File: config.mk
export PLATFORM = ihp-sg13g2
export DESIGN_NAME = leaf_out_arbiter
export DESIGN_NICKNAME = d
export VERILOG_FILES = /design/src/rtl/leaf_pkg.sv /design/src/rtl/rr_arbiter.sv /design/src/rtl/leaf_out_arbiter.sv
export SDC_FILE = /design/constraint.sdc
export NUM_CORES = 1
export LEC_CHECK = 0
export BUFFER_PORTS_ARGS = -buffer_cell sg13g2_buf_2
export CORE_MARGIN = 20
export CORE_UTILIZATION = 50
export DETAILED_ROUTE_END_ITERATION = 8
export PLACE_DENSITY = 0.82
export RECOVER_POWER = 100
export SLEW_MARGIN = 5
export SYNTH_ARGS = -nofsm -noshare
export SYNTH_HDL_FRONTEND = slang
export SYNTH_SLANG_ARGS = --single-unit
File: constraint.sdc
create_clock -name clk_bft -period 2.6 [get_ports clk_bft]
set_clock_uncertainty 0.2 [all_clocks]
set_input_delay 0.52 -clock clk_bft [delete_from_list [all_inputs] [get_ports clk_bft]]
set_output_delay 0.52 -clock clk_bft [all_outputs]
set_load 0.01 [all_outputs]
File: src/rtl/leaf_pkg.sv
// Shared definitions for the leaf egress arbiter: packet field layout,
// destination table entry and output register state.
package leaf_pkg;

    localparam int PAYLOAD_BITS  = 32;
    localparam int NUM_LEAF_BITS = 5;
    localparam int NUM_PORT_BITS = 4;
    localparam int NUM_ADDR_BITS = 7;
    localparam int PACKET_BITS   = 1 + NUM_LEAF_BITS + NUM_PORT_BITS + NUM_ADDR_BITS + PAYLOAD_BITS;
    localparam int BODY_BITS     = PACKET_BITS - 1;

    localparam int PAYLOAD_LSB = 0;
    localparam int ADDR_LSB    = PAYLOAD_LSB + PAYLOAD_BITS;
    localparam int PORT_LSB    = ADDR_LSB + NUM_ADDR_BITS;
    localparam int LEAF_LSB    = PORT_LSB + NUM_PORT_BITS;
    localparam int VALID_BIT   = LEAF_LSB + NUM_LEAF_BITS;

    typedef struct packed {
        logic                     valid;
        logic [NUM_LEAF_BITS-1:0] leaf;
        logic [NUM_PORT_BITS-1:0] dport;
    } dest_cfg_t;

    typedef enum logic {
        OUT_EMPTY = 1'b0,
        OUT_FULL  = 1'b1
    } out_state_t;

    // Everything below the valid bit, in wire order.
    function automatic logic [BODY_BITS-1:0] pack_body(
        input logic [NUM_LEAF_BITS-1:0] leaf,
        input logic [NUM_PORT_BITS-1:0] dport,
        input logic [NUM_ADDR_BITS-1:0] seq,
        input logic [PAYLOAD_BITS-1:0]  payload
    );
        return {leaf, dport, seq, payload};
    endfunction

endpackage

File: src/rtl/rr_arbiter.sv
// Combinational round-robin pick: first requester strictly after ptr,
// wrapping around to ptr itself last.
module rr_arbiter #(
    parameter int N        = 2,
    parameter int IDX_BITS = 1
) (
    input  logic [N-1:0]        req,
    input  logic [IDX_BITS-1:0] ptr,
    output logic [N-1:0]        grant,
    output logic [IDX_BITS-1:0] idx,
    output logic                any
);

    always_comb begin
        grant = '0;
        idx   = '0;
        any   = 1'b0;
        // Upper segment (above ptr) has priority over the wrapped segment.
        for (int i = 0; i < N; i++) begin
            if (!any && req[i] && (i > int'(ptr))) begin
                any      = 1'b1;
                grant[i] = 1'b1;
                idx      = IDX_BITS'(i);
            end
        end
        for (int i = 0; i < N; i++) begin
            if (!any && req[i] && (i <= int'(ptr))) begin
                any      = 1'b1;
                grant[i] = 1'b1;
                idx      = IDX_BITS'(i);
            end
        end
    end

endmodule

File: src/rtl/leaf_out_arbiter.sv
// Round-robin egress scheduler: stamps user payloads with destination and
// sequence and emits one registered packet at a time. Optional per-port
// credit flow control is enabled with LEAF_ARB_CREDIT_EN.
module leaf_out_arbiter
    import leaf_pkg::*;
#(
    parameter int NUM_OUT_PORTS = 2,
    parameter int CREDIT_BITS   = 8,
    parameter int CREDIT_INIT   = 64
) (
    input  logic                                  clk_bft,
    input  logic                                  reset,
    input  logic [NUM_OUT_PORTS*PAYLOAD_BITS-1:0] din_user,
    input  logic [NUM_OUT_PORTS-1:0]              vld_user,
    output logic [NUM_OUT_PORTS-1:0]              ack_user,
    input  logic                                  cfg_we,
    input  logic [2:0]                            cfg_port,
    input  logic [NUM_LEAF_BITS-1:0]              cfg_leaf,
    input  logic [NUM_PORT_BITS-1:0]              cfg_dport,
    output logic [PACKET_BITS-1:0]                pkt_out,
    input  logic                                  pkt_rdy,
    input  logic                                  credit_vld,
    input  logic [2:0]                            credit_port,
    input  logic [CREDIT_BITS-1:0]                credit_cnt,
    output out_state_t                            dbg_state
);

    localparam int IDX_BITS = (NUM_OUT_PORTS > 1) ? $clog2(NUM_OUT_PORTS) : 1;

    // Handshake: a payload moves when vld_user[i] and ack_user[i] are both
    // high in the same cycle; a packet leaves when pkt_out[48] and pkt_rdy are.

    dest_cfg_t                cfg_q [NUM_OUT_PORTS];
    logic [NUM_ADDR_BITS-1:0] seq_q [NUM_OUT_PORTS];
    logic [IDX_BITS-1:0]      ptr_q;
    out_state_t               state_q, state_d;
    logic [BODY_BITS-1:0]     body_q, body_d;

    logic                     can_load;
    logic [NUM_OUT_PORTS-1:0] has_credit;
    logic [NUM_OUT_PORTS-1:0] eligible;
    logic [NUM_OUT_PORTS-1:0] req;
    logic [NUM_OUT_PORTS-1:0] grant;
    logic [IDX_BITS-1:0]      grant_idx;
    logic                     any_grant;

    logic [PAYLOAD_BITS-1:0]  sel_payload;
    logic [NUM_LEAF_BITS-1:0] sel_leaf;
    logic [NUM_PORT_BITS-1:0] sel_dport;
    logic [NUM_ADDR_BITS-1:0] sel_seq;

`ifdef LEAF_ARB_CREDIT_EN
    logic [CREDIT_BITS-1:0] credit_q   [NUM_OUT_PORTS];
    logic [CREDIT_BITS-1:0] credit_d   [NUM_OUT_PORTS];
    logic [CREDIT_BITS:0]   credit_sum [NUM_OUT_PORTS];

    // Return and grant on the same port combine before saturation.
    always_comb begin
        for (int i = 0; i < NUM_OUT_PORTS; i++) begin
            credit_sum[i] = {1'b0, credit_q[i]};
            if (credit_vld && (credit_port == 3'(i))) begin
                credit_sum[i] = credit_sum[i] + {1'b0, credit_cnt};
            end
            if (grant[i]) begin
                credit_sum[i] = credit_sum[i] - (CREDIT_BITS+1)'(1);
            end
            credit_d[i]   = credit_sum[i][CREDIT_BITS] ? '1 : credit_sum[i][CREDIT_BITS-1:0];
            has_credit[i] = (credit_q[i] != '0);
        end
    end

    always_ff @(posedge clk_bft or posedge reset) begin
        if (reset) begin
            for (int i = 0; i < NUM_OUT_PORTS; i++) begin
                credit_q[i] <= CREDIT_BITS'(CREDIT_INIT);
            end
        end else begin
            for (int i = 0; i < NUM_OUT_PORTS; i++) begin
                credit_q[i] <= credit_d[i];
            end
        end
    end
`else
    logic unused_credit;
    assign unused_credit = ^{credit_vld, credit_port, credit_cnt};
    assign has_credit    = '1;
`endif

    assign can_load = (state_q == OUT_EMPTY) || pkt_rdy;

    always_comb begin
        eligible = '0;
        for (int i = 0; i < NUM_OUT_PORTS; i++) begin
            eligible[i] = vld_user[i] & cfg_q[i].valid & has_credit[i];
        end
    end

    assign req = can_load ? eligible : '0;

    rr_arbiter #(
        .N        (NUM_OUT_PORTS),
        .IDX_BITS (IDX_BITS)
    ) u_rr (
        .req   (req),
        .ptr   (ptr_q),
        .grant (grant),
        .idx   (grant_idx),
        .any   (any_grant)
    );

    assign ack_user = grant;

    always_comb begin
        sel_payload = '0;
        sel_leaf    = '0;
        sel_dport   = '0;
        sel_seq     = '0;
        for (int i = 0; i < NUM_OUT_PORTS; i++) begin
            if (grant[i]) begin
                sel_payload = din_user[i*PAYLOAD_BITS +: PAYLOAD_BITS];
                sel_leaf    = cfg_q[i].leaf;
                sel_dport   = cfg_q[i].dport;
                sel_seq     = seq_q[i];
            end
        end
    end

    // Output register: drain and reload happen on the same edge.
    always_comb begin
        state_d = state_q;
        body_d  = body_q;
        if (can_load) begin
            if (any_grant) begin
                state_d = OUT_FULL;
                body_d  = pack_body(sel_leaf, sel_dport, sel_seq, sel_payload);
            end else begin
                state_d = OUT_EMPTY;
                body_d  = '0;
            end
        end
    end

    always_ff @(posedge clk_bft or posedge reset) begin
        if (reset) begin
            state_q <= OUT_EMPTY;
            body_q  <= '0;
            ptr_q   <= IDX_BITS'(NUM_OUT_PORTS - 1);
            for (int i = 0; i < NUM_OUT_PORTS; i++) begin
                cfg_q[i] <= '0;
                seq_q[i] <= '0;
            end
        end else begin
            state_q <= state_d;
            body_q  <= body_d;
            if (any_grant) begin
                ptr_q <= grant_idx;
            end
            // A grant this cycle already read the old entry.
            for (int i = 0; i < NUM_OUT_PORTS; i++) begin
                if (grant[i]) begin
                    seq_q[i] <= seq_q[i] + 1'b1;
                end
                if (cfg_we && (cfg_port == 3'(i))) begin
                    cfg_q[i] <= '{valid: 1'b1, leaf: cfg_leaf, dport: cfg_dport};
                end
            end
        end
    end

    assign pkt_out   = {(state_q == OUT_FULL), body_q};
    assign dbg_state = state_q;

endmodule

======== After elaboration in Yosys (flattened, before gate mapping) ========
Cells that the tools add are included.
storage, ports and cells
  bits in registers ....................... 84
  bits of input ports ..................... 94
  word-level logic and storage cells ...... 47
operators by class
  equal/unequal tests ..................... 1
  $lt $le $gt $ge ......................... 2
  bitwise gates (word level) .............. 3
  reductions and logical operators ........ 10
  add/subtract/negate cells ............... 2
  muxes and demuxes ....................... 18
operator list
  operator                                                         count
  32-bit two-way mux                                               2
  48-bit two-way mux                                               1
  7-bit by 1-bit adder with 7-bit output, second input constant    2
  7-bit two-way mux                                                2
  5-bit two-way mux                                                2
  1-bit two-way mux                                                8
  4-bit two-way mux                                                2
  1-bit logical AND                                                6
  3-bit by 1-bit == test with 1-bit output, second input constant  1
  3-bit zero test                                                  1
  1-bit AND                                                        2
  1-bit zero test                                                  2
  2-bit two-way mux                                                1
  1-bit greater-than comparator, first input constant              1
  1-bit less-or-equal comparator, first input constant             1
  1-bit logical OR                                                 1
  1-bit NOT                                                        1

======== Longest topological paths before layout ========
Gate-level depths: netlist of the first run.
  depth after elaboration ................. 14
  gate-level depth with buffers ........... 7
  gate-level depth less buffers ........... 4

======== By module ========
From an unflattened synthesis of the first run, not the netlist that was laid out.
second synthesis, totals
  cell total of the unflattened synthesis .. 339
  area, all modules ....................... 6775.3 um^2
by module, submodules not included
  module            cells an instance  instances  area each (um^2)
  leaf_out_arbiter  333                1          6726.4
  rr_arbiter        6                  1          49.0

======== Least setup slack after synthesis of the first run ========
No wires, ideal clock.
  path type ............................... input to output
  from .................................... input pkt_rdy
  to ...................................... output ack_user[1]
  arrival time ............................ 1.122 ns
  data required time ...................... 1.880 ns
  slack ................................... 0.758 ns
  stages on the path ...................... 6
  path through ............................ nand2b_1 > buf_2 > and4_1 > buf_8 > buf_2 > buf_1
between the ends
  word-level cells in the longest chain between the ends .. 11
ends and longest elaborated chain
  item                             RTL line                text
  start, declared                  leaf_out_arbiter.sv:21  input logic pkt_rdy,
  1-bit logical OR *               leaf_out_arbiter.sv:89  assign can_load = (state_q == OUT_EMPTY) || pkt_rdy;
  2-bit two-way mux *              leaf_out_arbiter.sv:98  assign req = can_load ? eligible : '0;
  1-bit logical AND                rr_arbiter.sv:20        if (!any && req[i] && (i > int'(ptr))) begin
  1-bit two-way mux                rr_arbiter.sv:20
  1-bit zero test                  rr_arbiter.sv:27        if (!any && req[i] && (i <= int'(ptr))) begin
  1-bit logical AND                rr_arbiter.sv:27
  1-bit two-way mux                rr_arbiter.sv:27
  1-bit zero test                  rr_arbiter.sv:27
  1-bit logical AND (2 in series)  rr_arbiter.sv:27
  1-bit two-way mux *              rr_arbiter.sv:27
  end, declared                    leaf_out_arbiter.sv:15  output logic [NUM_OUT_PORTS-1:0] ack_user,
Every way passes the cells marked *; elsewhere a longest branch is shown, timed or not.

======== Worst setup path in the final report of the first run ========
Same ends and word-level chain as after synthesis.

==> results of run 1 <==
## worst max-delay path, stage by stage
cell      delay [ps]
buf_1             60
nand2b_1          90
and4_1           230
buf_1            170
buf_1            130
## where the power goes
group	internal, uW	total, uW	switching [uW]
sequential	2160	2290	132
clock	477	806	328
combinational	227	503	276
total	2870	3600	736
## final timing paths
kind | endpoint | slack [ps] | cells past startpoint
max in group asynchronous | seq_q[10]$_DFFE_PP0P_ | 1330 | 4
setup / recovery | ack_user[1] | 680 | 5
setup reg to reg | body_q[20]$_DFFE_PP0P_ | 740 | 7
hold / removal | seq_q[13]$_DFFE_PP0P_ | 90 | 1
min in group asynchronous | body_q[13]$_DFFE_PP0P_ | 350 | 2
hold reg to reg | seq_q[13]$_DFFE_PP0P_ | 90 | 1
## cell usage after synthesis
cell and number:
a22oi_1 47, and2_1 1, and3_1 2, and4_1 4, buf_1 6, buf_2 14, buf_8 2, dfrbpq_1 84
inv_1 49, mux2_1 18, nand2_1 7, nand2b_1 2, nand3_1 5, nand3b_1 1, nand4_1 3, nor2b_1 2
nor3_1 2, o21ai_1 49, or2_1 2, xnor2_1 10, xor2_1 4
## registers in the layout, indices dropped and copies added (netlist names)
register and flops:
dbg_state 1, body_q 48, cfg_q 20, seq_q 14
ptr_q 1
## layout by cell type (no fill, tap or decap)
| cell | Yosys | layout |
|---|---|---|
| nand3b_1 | 1 | 1 |
| mux2_1 | 18 | 18 |
| nand4_1 | 3 | 3 |
| o21ai_1 | 49 | 49 |
| nand2b_1 | 2 | 2 |
| nor3_1 | 2 | 2 |
| buf_2 | 14 | 80 |
| buf_4 | 0 | 1 |
| buf_1 | 6 | 92 |
| xor2_1 | 4 | 4 |
| nand3_1 | 5 | 5 |
| a22oi_1 | 47 | 47 |
| and4_1 | 4 | 4 |
| dfrbpq_1 | 84 | 84 |
| and3_1 | 2 | 2 |
| or2_1 | 2 | 2 |
| buf_8 | 2 | 16 |
| and2_1 | 1 | 1 |
| nand2_1 | 7 | 7 |
| nor2b_1 | 2 | 2 |
| xnor2_1 | 10 | 10 |
| inv_1 | 49 | 61 |
## kinds of logic after synthesis
| group | synth area share [%] |
|---|---|
| AOI/OAI and AO/OA | 14.9 |
| muxes | 5.11 |
| xor gates and xnor gates | 3.18 |
| and+or+nand+nor | 4.80 |
| buffers and inverters | 7.58 |
| DFF | 64.4 |
## metrics by stage
stage / total power (uW) / hold WS [ps]
after floorplan: 2580 / 56.3
after global placement: 2820 / 68.6
after detailed placement: 2860 / 82.7
after CTS: 3670 / 92.0
after global routing: 3760 / 102
final: 3600 / 88.6
## cell type report
cell class              count  area [um^2]  share of cell area [%]
clock buffers              17          392                    4.88
clock inverters            12         65.3                   0.814
inverters                  49          267                    3.32
multi-input cells         159         1790                    22.3
flip-flops and latches     84         4120                    51.3
repair buffers            172         1390                    17.4
## metal layers
| layer | GRT usage [%] | routed length (um) | up-vias |
|---|---|---|---|
| Metal2 | 21.2 | 7270 | 1279 |
| Metal1 | - | - | 1507 |
| Metal4 | 0.117 | 450 | 5 |
| Metal3 | 11.7 | 5700 | 58 |
| Metal5 | 0 | 12 | - |
==> results.md, run 1 <==
* I/O Buffers at 133
* 1st-pass router iterations at 4
* Setup TNS at 0 ps
* Initial antenna violation count at 0
* Antenna Cells at 0
* Syn Std Cell Area at 6390 um^2
* Synthesized instance count at 314
* Residual DRC count at 0
* Post-detail-place hpwl at 10800 um
* Fillers at 628
* Design area at 8030 um^2
* Ranking of synthesized cells by area: dfrbpq_1, a22oi_1, o21ai_1
* Period utilization at 73.8%
* Total Wirelength at 13400 um
* CTS HTree Levels at 4
* Max clock buf depth at 2
* Max-cap violations at 0
* Clk sinks at 84
* Area Overhead vs Synth at 25.5%
* Drt first-iter violations at 141
* Die Wd at 153 um
* Nature of the critical path endpoint: output port
* Worst-path fanout max at 7
* Final setup viols at 0
* Die Area at 23400 um^2
* Syn avg cell area at 20.4 um^2
* Clock transition at path regs at 30 ps
* Standard-cell rows at 29
* Worst Hold Launch: seq_q[13]$_DFFE_PP0P_
* NumNets Final at 577
* Outcome: finished with violations
* Core area at 12400 um^2
* Post-route core utilization at 64.9%
* Pins Over Slew Limit at 0
* Initial Utilization at 51.7%
* Warnings from Yosys at 1
* Pwr Density at 449 nW/um^2
* Required time worst endpoint at 1880 ps
* Pre-CTS setup slack at 559 ps
* GRT Residual Overflow at 0
* Hold_buf cts at 0
* Total CTS buffers at 17
* Worst Tran Pin Value at 388 ps
* Setup repair bufs after CTS at 0
* Max-fanout violation count at 1
* Hold Fails Final Rpt at 0
* Global-route wire length before repair at 20600 um
* Placed Cells at 464
* Largest net degree at the start of global routing at 17
* Worst skew pair latency at 330 ps
* Yosys cell types at 21
* Gr usage total at 7.95%
* Beginning of the critical path: pkt_rdy
* Leakage power at 0.318 uW
* Failing checks: fanout limit
* Die H at 153 um
* Max Clk Rate at 0.521 GHz
* Synth Register Bits at 84
* Register area share after synthesis at 64.4%
* Io pins at 146
* Post_cts resized at 0
* GPL Wtd Cong at 0.591
* RSZ-0062 raised after global routing: false
* Via count at 2849
* Syn_nets at 408
* Fin crit period at 1920 ps
* Vias in the first global route at 3003
* Fin cells at 493
* WS Path Type: primary input to output port
* CP Launch Type: primary input
* Synth top area share at 64.4%
* Tap cells at 0
* HP Class: register to register
* Via-per-instance ratio at 5.78
* Instance area after placement at 7670 um^2
* TritonCTS clock tree: done
* Max VDD drop at 0.00612 V
* Largest area contributor in the netlist: dfrbpq_1
* Antenna Nets Post-Route at 0
* Routed len/inst at 27.2 um
* Fraction of final layout cells with drive strength greater than 1 at 19.7%
* Critical path arrival at 1200 ps
* Worst R2R Start: dbg_state$_DFFE_PP0P_
* Post-layout worst setup margin at 681 ps
* Clock Root Buffer: buf_4
* Slew margin rel. at 84.5%
Power figures use the tool's default switching activity.
==> run 2: changes to the inputs <==
==> constraint.sdc (replaced) <==
create_clock -name clk_bft -period 1.8 [get_ports clk_bft]
set_clock_uncertainty 0.2 [all_clocks]
set_input_delay 0.36 -clock clk_bft [delete_from_list [all_inputs] [get_ports clk_bft]]
set_output_delay 0.36 -clock clk_bft [all_outputs]
set_load 0.01 [all_outputs]
==> results.md, run 2 (synthesis results as in run 1) <==
* CP Launch Type: register
* Worst Hold Launch: din_user[51]
* Cell mode on critical path: buf_1
* Total CTS buffers at 17 (unchanged)
* Die Wd at 153 um (unchanged)
* Slew margin rel. at 90.6% (+6.0 points)
* Outcome: finished with violations
* Via-per-instance ratio at 5.70 (-1.4%)
* Pwr Density at 638 nW/um^2 (+42%)
* Design area at 8190 um^2 (+2.1%)
* Worst Tran Pin Value at 237 ps (-151 ps)
* Critical path arrival at 1720 ps (+520 ps)
* Clock transition at path regs at 30 ps (about the same)
* Commonest non-fill, non-tap cell in the layout: buf_1
* Top reg by flops: body_q
* Beginning of the critical path: dbg_state$_DFFE_PP0P_
* Max-cap violations at 0 (unchanged)
* Residual DRC count at 0 (unchanged)
* Hold_buf cts at 0 (unchanged)
* Failing checks: fanout limit
* GRT Residual Overflow at 0 (unchanged)
* R2r worst-path depth at 7 (unchanged)
* Max incr delay on CP at 390 ps (+160 ps)
* Worst-path fanout max at 8 (+1)
* Die H at 153 um (unchanged)
* Die Area at 23400 um^2 (unchanged)
* Reg2reg setup slack at 90 ps (-650 ps)
* Instance area after placement at 7700 um^2 (+0.31%)
* Gr usage total at 8.30% (+0.35 points)
* Io pins at 146 (unchanged)
* Total power at 5230 uW (+45%)
* NumNets Final at 588 (+1.9%)
* Max Clk Rate at 0.584 GHz
* Area Overhead vs Synth at 28.1%
* HP Class: primary input to register
* Antenna Cells at 0 (unchanged)
* Max clock buf depth at 2 (unchanged)
* Initial Utilization at 51.7% (unchanged)
* Max reg flops at 48 (unchanged)
* Worst R2R Start: dbg_state$_DFFE_PP0P_
* Antenna Nets Post-Route at 0 (unchanged)
* Worst hold path endpoint: body_q[19]$_DFFE_PP0P_
* Vias in the first global route at 3061 (+1.9%)
* Tap cells at 0 (unchanged)
* Hold Fails Final Rpt at 0 (unchanged)
* Leakage power at 0.312 uW (-2.0%)
* Setup TNS at 0 ps (unchanged)
* Period utilization at 95.2%
* Post-layout worst setup margin at 86.3 ps (-595 ps)
* Clock Root Buffer: buf_4
* Post_cts resized at 0 (unchanged)
* Worst skew pair latency at 330 ps (about the same)
* Max-fanout violation count at 1 (unchanged)
* Biggest registers after layout: body_q: 48 flops, cfg_q: 20 flops, seq_q: 14 flops
* Via count at 2872 (+0.81%)
* Commonest non-fill, non-tap cells in the layout: buf_1, dfrbpq_1, buf_2
* Final setup viols at 0 (unchanged)
* Routed len/inst at 28.1 um (+3.0%)
* Pre-CTS setup slack at 158 ps (-401 ps)
* 1st-pass router iterations at 4 (unchanged)
* Worst hold path stage count at 3 (+2)
* Global-route wire length before repair at 21500 um (+4.2%)
* Nature of the critical path endpoint: register
* Standard-cell rows at 29 (unchanged)
* R2r endpoint: body_q[5]$_DFFE_PP0P_
* Largest net degree at the start of global routing at 17 (unchanged)
* Post-route core utilization at 66.2% (+1.3 points)
* Core area at 12400 um^2 (unchanged)
* GPL Wtd Cong at 0.589 (-0.27%)
* CP max-delay cell: dlygate4sd3_1
* Max VDD drop at 0.0130 V (+110%)
* WS Path Type: register to register
* Fraction of final layout cells with drive strength greater than 1 at 19.6% (-0.033 points)
* Required time worst endpoint at 1800 ps (-80 ps)
* CTS HTree Levels at 4 (unchanged)
* Total Wirelength at 14100 um (+5.3%)
* Initial antenna violation count at 0 (unchanged)
* Setup repair bufs after CTS at 0 (unchanged)
* CP Cell Sequence: nor2b_1 > nor3_1 > buf_1 > buf_1 > a22oi_1 > dlygate4sd3_1 > o21ai_1
* Pins Over Slew Limit at 0 (unchanged)
* TritonCTS clock tree: done
* I/O Buffers at 133 (unchanged)
* Fin crit period at 1710 ps
* Post-detail-place hpwl at 11100 um (+2.9%)
* Clk sinks at 84 (unchanged)
* Drt first-iter violations at 137 (-2.8%)
[run 2: cell count changes in the layout (fill, tap and decap cells not counted)]
cell	change
buf_2	+2
dlygate4sd3_1	+9
[run 2: layer usage]
layer   GRT usage (%)  up-vias  wire (um)
Metal1              -     1517          -
Metal2           22.9     1279       8020
Metal3           11.6       76       5600
Metal4         0.0975        0        523
Metal5              0        -          0
[run 2: worst max-delay path by stage]
stage	endpoint	slack, ps	cells past startpoint
2_1_floorplan	ack_user[1]	280	6
3_3_place_gp	seq_q[13]$_DFFE_PP0P_	220	7
3_5_place_dp	seq_q[13]$_DFFE_PP0P_	160	7
4_1_cts	ack_user[0]	130	4
5_1_grt	body_q[5]$_DFFE_PP0P_	-10	7
6_report	body_q[5]$_DFFE_PP0P_	90	7
[run 2: metrics by stage]
step,hold WS [ps],std cells
after floorplan,56.3,314
after global placement,71.0,466
after detailed placement,78.9,466
after CTS,5.48,495
after global routing,3.68,504
final,25.0,504
[run 2: report_power, final]
part	switching (uW)	internal, uW	total [uW]
Clock	476	689	1170
Combinational	403	342	745
Sequential	194	3120	3320
Total	1070	4150	5230
[run 2: cell type report]
type	count	area (um^2)
Clock buffer	17	392
Clock inverter	12	65.3
Fill cell	619	4170
Inverter	49	267
Multi-Input combinational cell	159	1790
Sequential cell	84	4120
Timing Repair Buffer	183	1560
[run 2: critical path, delay by kind of cell (launching register included)]
kind | cells | cell delay, ps
buffers and inverters | 3 | 730
DFF | 1 | 210
and+or+nand+nor | 2 | 300
AOI/OAI and AO/OA | 2 | 140
==> run 3: changes to the inputs <==
--- a/config.mk
+++ b/config.mk
@@ -6,6 +6,7 @@
 export NUM_CORES = 1
 export LEC_CHECK = 0
 export BUFFER_PORTS_ARGS = -buffer_cell sg13g2_buf_2
+export CORE_ASPECT_RATIO = 0.8
 export CORE_MARGIN = 20
 export CORE_UTILIZATION = 50
 export DETAILED_ROUTE_END_ITERATION = 8
==> constraint.sdc (replaced) <==
create_clock -name clk_bft -period 1.8 [get_ports clk_bft]
set_clock_uncertainty 0.2 [all_clocks]
set_input_delay 0.54 -clock clk_bft [delete_from_list [all_inputs] [get_ports clk_bft]]
set_output_delay 0.54 -clock clk_bft [all_outputs]
set_load 0.01 [all_outputs]
==> results.md, run 3 (synthesis results as in run 1) <==
* Outcome: finished with violations
* Failing checks: fanout limit
* Clock transition at path regs at 30 ps (about the same)
* Antenna Nets Post-Route at 0 (unchanged)
* GRT Residual Overflow at 0 (unchanged)
* Die Wd at 166 um (+8.7%)
* Initial Utilization at 51.5% (-0.17 points)
* Max-cap violations at 0 (unchanged)
* Biggest registers after layout: body_q: 48 flops, cfg_q: 20 flops, seq_q: 14 flops
* Hold Fails Final Rpt at 0 (unchanged)
* Die Area at 23500 um^2 (+0.24%)
* Commonest non-fill, non-tap cells in the layout: buf_1, dfrbpq_1, buf_2
* TritonCTS clock tree: done
* Total CTS buffers at 17 (unchanged)
* Post-route core utilization at 65.4% (-0.87 points)
* Max-fanout violation count at 1 (unchanged)
* Top reg by flops: body_q
* CP max-delay cell: nor3_1
* CP Cell Sequence: buf_2 > nand2_1 > nor3_1 > buf_1
* Hold_buf cts at 0 (unchanged)
* Clk sinks at 84 (unchanged)
* Standard-cell rows at 26 (-10%)
* Slew margin rel. at 90.9% (+0.33 points)
* Design area at 8110 um^2 (-0.97%)
* Worst Path Buf+Inv at 2 (-1)
* Final setup viols at 0 (unchanged)
* Period utilization at 96.4% (+1.2 points)
* Worst skew pair latency at 330 ps (about the same)
* WS Path Type: primary input to output port
* Fin crit period at 1740 ps (+22.3 ps)
* GPL Wtd Cong at 0.598 (+1.4%)
* Routed len/inst at 27.2 um (-2.9%)
* Vias in the first global route at 3142 (+2.6%)
* Fraction of final layout cells with drive strength greater than 1 at 19.8% (+0.20 points)
* Post-detail-place hpwl at 11200 um (+0.42%)
* Fin cells at 504 (unchanged)
* Fillers at 631 (+1.9%)
* Residual DRC count at 0 (unchanged)
* Max incr delay on CP at 160 ps (-230 ps)
* Leakage power at 0.315 uW (+1.2%)
* Antenna Cells at 0 (unchanged)
* Pwr Density at 645 nW/um^2 (+1.0%)
* HP Class: register to register
* Clock Root Buffer: buf_4
* Post_cts resized at 0 (unchanged)
* Combinational share of power at 14.1% (-0.2 points)
* DR WL Metal4 at 78 um (-85%)
* Setup repair bufs after CTS at 0 (unchanged)
* NumNets Final at 588 (unchanged)
* Global-route wire length before repair at 20800 um (-3.3%)
* Required time worst endpoint at 1060 ps (-740 ps)
* Largest net degree at the start of global routing at 17 (unchanged)
* Instance area after placement at 7800 um^2 (+1.3%)
* Die H at 141 um (-7.8%)
* RSZ-0062 raised after global routing: false
* Metal3 WL at 6000 um (+7.1%)
* CP top delay family: simple AND/OR/NAND/NOR gates
* Core area at 12400 um^2 (+0.34%)
* Via count at 2850 (-0.77%)
* Reg power frac at 63.5% (about the same)
* Switch Pwr at 1080 uW (+0.65%)
* Placed Cells at 475 (+1.9%)
* Drt first-iter violations at 126 (-8.0%)
* CP Launch Type: primary input
* I/O Buffers at 133 (unchanged)
* Via-per-instance ratio at 5.65 (-0.77%)
* Hold Slack at 84.7 ps (+59.7 ps)
* Max clock buf depth at 2 (unchanged)
* Max reg flops at 48 (unchanged)
* Worst Tran Pin Value at 229 ps (-8.25 ps)
* Critical path arrival at 1000 ps (-720 ps)
* Total Wirelength at 13700 um (-2.9%)
* Nature of the critical path endpoint: output port
* Gr usage total at 7.94% (-0.36 points)
* Internal Pwr Total at 4150 uW (-0.13%)
* Clk pwr share at 22.4% (about the same)
* Sw Share at 20.7% (+0.13 points)
* Initial antenna violation count at 0 (unchanged)
* Tap cells at 0 (unchanged)
* Worst-path fanout max at 3 (-5)
* Max Clk Rate at 0.576 GHz (-1.3%)
* Area Overhead vs Synth at 26.9%
* Commonest non-fill, non-tap cell in the layout: buf_1
* Top sig layer: Metal4
* Pins Over Slew Limit at 0 (unchanged)
* Setup TNS at 0 ps (unchanged)
* Max VDD drop at 0.0256 V (+96%)
* 1st-pass router iterations at 4 (unchanged)
* CTS HTree Levels at 4 (unchanged)
* Metal2 wire length at 7660 um (-4.5%)
* Io pins at 146 (unchanged)
## run 3: worst paths after layout
path / start / endpoint / slack (ps) / cells after the start
worst min-delay path: seq_q[13]$_DFFE_PP0P_ / seq_q[13]$_DFFE_PP0P_ / 80 / 1
max in group asynchronous: reset / cfg_q[2]$_DFFE_PP0P_ / 610 / 4
min in group asynchronous: reset / cfg_q[15]$_DFFE_PP0P_ / 290 / 2
worst max-delay path: vld_user[0] / ack_user[0] / 60 / 4
worst min register to register: seq_q[13]$_DFFE_PP0P_ / seq_q[13]$_DFFE_PP0P_ / 80 / 1
worst max register to register: cfg_q[19]$_DFFE_PP0P_ / body_q[29]$_DFFE_PP0P_ / 220 / 7
## run 3: power by group through the flow
stage               logic (uW)  clock network (uW)  registers (uW)
floorplan                  387                   0            3350
detailed placement         809                   0            3350
finish                     738                1170            3320
CTS                        814                1190            3320
global route               821                1250            3360
global placement           780                   0            3320
## run 3: area by class of cell
type | instances | area (um^2) | share of cell area (%)
clock inverters | 12 | 65.3 | 0.805
multi-input cells | 159 | 1790 | 22.1
clock buffers | 17 | 392 | 4.83
repair buffers | 183 | 1480 | 18.2
flip-flops and latches | 84 | 4120 | 50.7
inverters | 49 | 267 | 3.29
## run 3: worst register-to-register path, stage delays in order (launching register included)
cell      delay [ps]
dfrbpq_1         200
nand2_1          110
nor3_1           160
buf_1            190
buf_1            210
buf_1            200
a22oi_1          120
o21ai_1           50
## run 3: stage by stage
step / power, uW / setup WS, ps
2_1_floorplan: 3730 / 5.17
3_3_place_gp: 4100 / 82.8
3_5_place_dp: 4150 / 38.5
4_1_cts: 5330 / 59.0
5_1_grt: 5430 / 21.5
6_report: 5230 / 63.9
## run 3: layer usage
metal   vias up  track usage, %
Metal5        -               0
Metal4        0               0
Metal3       27            12.0
Metal2     1303            20.9
Metal1     1520               -
